$ cat src/rtl/xor_stream_descrambler_pkg.sv
// Shared definitions for the 5-bit XOR scrambling link (receive and transmit ends).
// Word width, LFSR taps, control-state enum and the lock-up substitute seed.
package xor_stream_descrambler_pkg;

  localparam int DATA_W = 5;

  // Feedback taps for x^5 + x^3 + 1 in shift-left Fibonacci form
  localparam int TAP_A = 4;
  localparam int TAP_B = 2;

  localparam logic [DATA_W-1:0] LFSR_ZERO_FIX = 5'b00001;

  typedef enum logic {
    IDLE = 1'b0,
    RUN  = 1'b1
  } state_t;

  function automatic logic [DATA_W-1:0] legal_seed(input logic [DATA_W-1:0] seed);
    return (seed == '0) ? LFSR_ZERO_FIX : seed;
  endfunction

endpackage

$ cat src/rtl/xor_stream_descrambler_lfsr.sv
// Combinational next-state of the 5-bit maximal-length LFSR (period 31).
// Shared between the scrambler and descrambler so both ends step identically.
module xor_lfsr5_next (
  input  logic [4:0] cur,
  output logic [4:0] nxt
);
  import xor_stream_descrambler_pkg::*;

  assign nxt = {cur[3:0], cur[TAP_A] ^ cur[TAP_B]};

endmodule

$ cat src/rtl/xor_stream_descrambler.sv
// Receive-side descrambler: XORs each accepted word with the LFSR keystream and
// presents it through a 1-entry registered output with valid/ready handshaking.
module xor_stream_descrambler #(
  parameter int                DATA_W     = 5,
  parameter int                CNT_W      = 8,
  parameter logic [DATA_W-1:0] RESET_SEED = 5'b00001
) (
  input  logic              clk,
  input  logic              reset,
  input  logic              sync_load,
  input  logic [DATA_W-1:0] sync_seed,
  input  logic              in_valid,
  input  logic [DATA_W-1:0] in_data,
  output logic              in_ready,
  output logic              out_valid,
  output logic [DATA_W-1:0] out_data,
  output logic              out_wrap,
  input  logic              out_ready,
  output logic [CNT_W-1:0]  word_count
);
  import xor_stream_descrambler_pkg::*;

  state_t            state;
  state_t            state_nxt;
  logic [DATA_W-1:0] lfsr;
  logic [DATA_W-1:0] lfsr_nxt;
  logic [DATA_W-1:0] seed_reg;
  logic [DATA_W-1:0] seed_fixed;
  logic              accept;

  xor_lfsr5_next u_lfsr_next (
    .cur (lfsr),
    .nxt (lfsr_nxt)
  );

  assign seed_fixed = legal_seed(sync_seed);

  // A pending word may be replaced only when it is drained in the same cycle
  assign in_ready = (state == RUN) && !sync_load && (!out_valid || out_ready);
  assign accept   = in_valid && in_ready;

  always_ff @(posedge clk) begin
    if (reset) begin
      state <= IDLE;
    end else begin
      state <= state_nxt;
    end
  end

  always_comb begin
    state_nxt = state;
    if (sync_load) begin
      state_nxt = RUN;
    end
  end

  always_ff @(posedge clk) begin
    if (reset) begin
      lfsr     <= RESET_SEED;
      seed_reg <= RESET_SEED;
    end else if (sync_load) begin
      lfsr     <= seed_fixed;
      seed_reg <= seed_fixed;
    end else if (accept) begin
      lfsr     <= lfsr_nxt;
    end
  end

  // Resync discards any pending word so stale keystream output never leaks out
  always_ff @(posedge clk) begin
    if (reset) begin
      out_valid <= 1'b0;
      out_data  <= '0;
      out_wrap  <= 1'b0;
    end else if (sync_load) begin
      out_valid <= 1'b0;
    end else if (accept) begin
      out_valid <= 1'b1;
      out_data  <= in_data ^ lfsr;
      out_wrap  <= (lfsr == seed_reg);
    end else if (out_ready) begin
      out_valid <= 1'b0;
    end
  end

  always_ff @(posedge clk) begin
    if (reset || sync_load) begin
      word_count <= '0;
    end else if (accept) begin
      word_count <= word_count + 1'b1;
    end
  end

endmodule

$ cat config.mk
export PLATFORM = asap7
export DESIGN_NAME = xor_stream_descrambler
export DESIGN_NICKNAME = d
export VERILOG_FILES = /design/src/rtl/xor_stream_descrambler_pkg.sv /design/src/rtl/xor_stream_descrambler_lfsr.sv /design/src/rtl/xor_stream_descrambler.sv
export SDC_FILE = /design/constraint.sdc
export NUM_CORES = 1
export LEC_CHECK = 0
export ABC_AREA = 1
export BUFFER_PORTS_ARGS = -buffer_cell BUFx4_ASAP7_75t_R
export CAP_MARGIN = 20
export CORE_UTILIZATION = 30
export CORNER = WC
export CTS_CLUSTER_SIZE = 24
export DETAILED_ROUTE_END_ITERATION = 16
export PLACE_DENSITY = 0.6
export SKIP_CTS_REPAIR_TIMING = 1
export SLEW_MARGIN = 30
export SYNTH_ARGS = -nofsm -noshare
export SYNTH_HDL_FRONTEND = slang
export SYNTH_HIERARCHICAL = 1
export SYNTH_MINIMUM_KEEP_SIZE = 0
export SYNTH_SLANG_ARGS = --single-unit
$ cat constraint.sdc
# times in ps, capacitances in fF
create_clock -name clk -period 600 [get_ports clk]
set_input_delay 60 -clock clk [delete_from_list [all_inputs] [get_ports clk]]
set_output_delay 60 -clock clk [all_outputs]
set_load 3 [all_outputs]
==> results.toml, run 1 <==
[timing]
finalCritPeriodShare = 0.6860
rsz0062_at_grt = "no"
hold_violations = 0
fin_tns_setup_ps = 0
tightest_slew_ps = 176.8
setup_ws_ps = 188.4
relSlewSlack = 0.4474
fin_crit_ps = 411.6
clock.fmax_mhz = 2430
setup_viol = 0
slew_violations = 0
clock-skew-final_ps = 8.504

[floorplan]
die_w_um = 10.63
die_area_um2 = 113.1
fp-row-count = 31
die_y_um = 10.63
ioPinCount = 31
start_util = 0.3112
core_um2 = 71.86

[setup_path]
reg2regPathDepth = 5
reg2reg_to = "word_count[1]"
arrival_ps = 475
critPathCaptureType = "register"
required_ps = 663
rrSetupSlack_ps = 188
r2r_start = "out_valid"
crit_path_start_kind = "register"
worstPathMaxFanout = 22
critical_path_class = "reg2reg"

[power]
switchingPower_uw = 20.83
vdd_drop_max_mv = 0.7752
pwr-share-seq = 0.572
power_frac_clock = 0.230
powerDensity_nw_per_um2 = 2833
p_sw_frac = 0.2761
p_total_uw = 75.42
power_leakage_nw = 316.7
intPower_uw = 54.28
comb_power_share = 0.197

[global_routing]
overflow = 0
grt_pass1_vias = 1364
grt_pass1_wl_um = 581
grt_use_total = 0.04052
grt_start_max_net_pins = 23

[logic_synthesis]
synthCells = 172
syn-num-nets = 187
ys_seq_area_frac = 0.3390
synth_area_per_cell_um2 = 0.1300
ys_types = 23
ys_warn_count = 33
synth_seq_cells = 26
synthesis.area_um2 = 22.37

[layout]
multi_input_area_um2 = 12.54
top_register = "word_count"
fin_nets = 212
fin_area_um2 = 26.62
drive_gt1_frac = 0.3316
largest_register_ffs = 8
diodes = 0
seq_area_um2 = 7.582
syn_to_final_growth_pct = 19.03
fillerInstances = 374

[place]
port_buffers = 30
preCtsSetupSlack_ps = 172.4
dpl_cell_area_um2 = 26.33
place_hpwl_um = 281.7
gp_congestion = 0.4967

[min_path]
min_path_type = "in2reg"
min_to = "lfsr[2]"
whs_path_depth = 2
hp-start = "reset"

[job]
drv_cap = 0

[route]
num_vias = 1360
via_per_inst = 5.271
drc_errors = 0
drt-initial-drc-count = 7
wl_per_cell_um = 1.353
routed_wl_um = 349
ant_nets = 0
drt_pre_antenna_iters = 2

[outcome]
outcome = "complete, no violations"

[clocking]
clock_path_buffers = 2
cts.sinks = 26
clkTransAtPathRegs_ps = 73
root_buffer = "BUFx2"
tritoncts = "done"
cts_inserted_buffers = 3
htree_levels = 1
clkLatencyLatePin_ps = 77
-- cells in the final DEF, fill, tap and decap left out, drive strengths merged --
| master | n |
|---|---|
| OA21 | 3 |
| AOI211 | 5 |
| INV | 31 |
| OAI21 | 4 |
| AO21 | 6 |
| NAND3 | 7 |
| AO22 | 4 |
| XNOR2 | 1 |
| BUF | 33 |
| XOR2 | 11 |
| DFFHQN | 26 |
| OR2 | 1 |
| NOR3 | 4 |
| NAND2 | 13 |
| AND2 | 13 |
| NOR2 | 13 |
| AOI21 | 21 |
-- routing by layer --
layer	GRT usage	up-vias	routed length (µm)
M7	0	-	0
M6	0	0	0
M5	0.01688	0	12
M4	0.01298	16	23
M3	0.07645	50	153
M2	0.09183	710	159
M1	-	584	-
-- cell type report --
class | count | share of cell area
well taps | 62 | 0.06791
inverters | 30 | 0.05038
clock buffers | 3 | 0.008215
clock inverters | 1 | 0.002738
flip-flops and latches | 26 | 0.2848
multi-input cells | 106 | 0.4710
repair buffers | 30 | 0.1150
-- worst max-delay path: stages, from the launching register on --
cell and delay, ps:
DFFHQNx1 94, OR2x2 53, NAND3x2 88, INVx3 88, AO21x1 55, NOR2x1 16
-- cell usage after synthesis (all sizes together) --
cell    count  area share
OA21        3       0.014
BUF        10       0.040
OAI21       4       0.021
DFFHQN     26        0.34
NAND2      13       0.051
OR2         1      0.0039
AOI211      5       0.039
AOI21      21        0.11
XOR2       11       0.080
AND2       13       0.051
AO22        4       0.023
NOR3        4       0.029
INV        30       0.060
NOR2       13       0.053
XNOR2       1      0.0072
NAND3       7       0.056
AO21        6       0.023
-- how the worst max path moves through the flow --
stage | cells past startpoint | to | start | slack, ps
after detailed placement | 6 | word_count[1] | out_ready | 172
final | 5 | word_count[1] | out_valid | 188
after floorplan | 5 | word_count[4] | word_count[0] | 306
after global placement | 6 | word_count[2] | out_ready | 174
after global routing | 5 | word_count[1] | out_valid | 164
after CTS | 5 | word_count[1] | out_valid | 183
-- power groups by stage --
stage / clock network [mW] / registers (mW) / logic, mW
finish: 0.0174 / 0.0432 / 0.0149
global route: 0.0188 / 0.0433 / 0.0156
CTS: 0.0179 / 0.0432 / 0.0151
detailed placement: 0 / 0.0448 / 0.0151
global placement: 0 / 0.0448 / 0.0150
floorplan: 0 / 0.0446 / 0.0119
-- logic make-up (layout without fill, tap and decap cells) --
group / Yosys count / after routing / synth area share
simple gates: 51 / 51 / 0.2438
compound gates: 43 / 43 / 0.2301
buf+inv: 40 / 64 / 0.1004
flops: 26 / 26 / 0.3390
xor+xnor: 12 / 12 / 0.08670
-- metrics by stage --
step / util / hold slack, ps / std cells
global route: 0.3705 / 5.780 / 258
detailed placement: 0.3664 / 100.4 / 254
floorplan: - / 86.21 / 172
finish: 0.3705 / 11.30 / 258
CTS: 0.3705 / 9.134 / 258
global placement: 0.3664 / 100.5 / 254
(Power assumes the default switching activity.)
==> run 2, diff against run 1 <==
--- a/config.mk
+++ b/config.mk
@@ -12,7 +12,7 @@
 export CORNER = WC
 export CTS_CLUSTER_SIZE = 24
 export DETAILED_ROUTE_END_ITERATION = 16
-export PLACE_DENSITY = 0.6
+export PLACE_DENSITY = 0.62
 export SKIP_CTS_REPAIR_TIMING = 1
 export SLEW_MARGIN = 30
 export SYNTH_ARGS = -nofsm -noshare
==> constraint.sdc (replaced) <==
# times in ps, capacitances in fF
create_clock -name clk -period 340 [get_ports clk]
set_input_delay 34 -clock clk [delete_from_list [all_inputs] [get_ports clk]]
set_output_delay 34 -clock clk [all_outputs]
set_load 3 [all_outputs]
==> results.toml, run 2 (synthesis results as in run 1) <==
[outcome]
outcome = "complete, no violations"

[setup_path]
rrSetupSlack_ps = 16
worstPathMaxFanout = 3
critical_path_class = "reg2out"
r2r_start = "out_valid"
critPathCaptureType = "primary output"
crit_path_start_kind = "register"
reg2regPathDepth = 5
reg2reg_to = "lfsr[0]"
required_ps = 306
arrival_ps = 293

[min_path]
whs_path_depth = 3
min_to = "state"
min_path_type = "in2reg"
hp-start = "reset"

[timing]
rsz0062_at_grt = "no"
hold_slack_ps = 4.560
finalCritPeriodShare = 0.9630
clock-skew-final_ps = 7.497
tightest_slew_ps = 133.6
slew_violations = 0
hold_violations = 0
fin_crit_ps = 327.4
relSlewSlack = 0.5825
setup_ws_ps = 12.58
fin_tns_setup_ps = 0
clock.fmax_mhz = 3054
setup_viol = 0

[layout]
final_core_util = 0.3841
largest_register_ffs = 8
syn_to_final_growth_pct = 23.40
layout_common_cells = "INVx1, BUFx4, DFFHQNx1"
stdcell_count = 270
drive_gt1_frac = 0.3702
top_register = "word_count"
fin_nets = 224
diodes = 0
fin_area_um2 = 27.60
fillerInstances = 365

[place]
placed_cells_incl_taps = 260
port_buffers = 30
dpl_cell_area_um2 = 26.86
place_hpwl_um = 289.2
gp_congestion = 0.5066
preCtsSetupSlack_ps = 31.51

[clocking]
cts.sinks = 26
cts_inserted_buffers = 3
clkLatencyLatePin_ps = 77
clkTransAtPathRegs_ps = 71
clock_path_buffers = 2
htree_levels = 1
tritoncts = "done"
root_buffer = "BUFx2"

[power]
powerDensity_nw_per_um2 = 4865
power_leakage_nw = 337.8
vdd_drop_max_mv = 1.300
p_total_uw = 134.3

[route]
drt_pre_antenna_iters = 2
routed_wl_um = 361
drt-initial-drc-count = 11
ant_nets = 0
wl_per_cell_um = 1.337
num_vias = 1376
drc_errors = 0
via_per_inst = 5.096

[global_routing]
grt_use_total = 0.04171
grt_pass1_vias = 1356
grt_start_max_net_pins = 22
grt_pass1_wl_um = 596
overflow = 0

[floorplan]
die_w_um = 10.63
die_y_um = 10.63
fp-row-count = 31
ioPinCount = 31
start_util = 0.3112
die_area_um2 = 113.1
core_um2 = 71.86

[job]
drv_cap = 0
==> run 2: per-layer routing <==
layer | up-vias | GRT usage | routed length, µm
M1 | 608 | - | -
M2 | 706 | 0.1043 | 172
M3 | 48 | 0.06892 | 147
M4 | 14 | 0.01370 | 28
M5 | 0 | 0.01875 | 13
M6 | 0 | 0 | 0
M7 | - | 0 | 0
==> run 2: final cells by class <==
class,instances,area (µm²),share of cell area
Clock buffer,3,0.2187,0.007924
Timing Repair Buffer,42,4.039,0.1463
Clock inverter,1,0.07290,0.002641
Multi-Input combinational cell,106,12.54,0.4543
Inverter,30,1.341,0.04860
Sequential cell,26,7.582,0.2747
Tap cell,62,1.808,0.06550
==> run 2: report_power, final <==
part | internal (mW) | switching (mW)
sequential | 0.0740 | 0.00202
combinational | 0.0143 | 0.0128
clock | 0.00829 | 0.0226
total | 0.0965 | 0.0374
==> run 2: critical path, cell delays in order, from the launching register on <==
cell and delay [ps]:
DFFHQNx1 95, OR2x2 53, AND2x2 38, BUFx4f 30
==> run 2: worst max-delay path by stage <==
stage,startpoint,to,depth (start not counted)
4_1_cts,word_count[4],word_count[4],2
6_report,out_valid,in_ready,3
3_5_place_dp,out_valid,lfsr[0],5
2_1_floorplan,word_count[0],word_count[4],5
3_3_place_gp,out_valid,word_count[1],5
5_1_grt,out_valid,in_ready,3
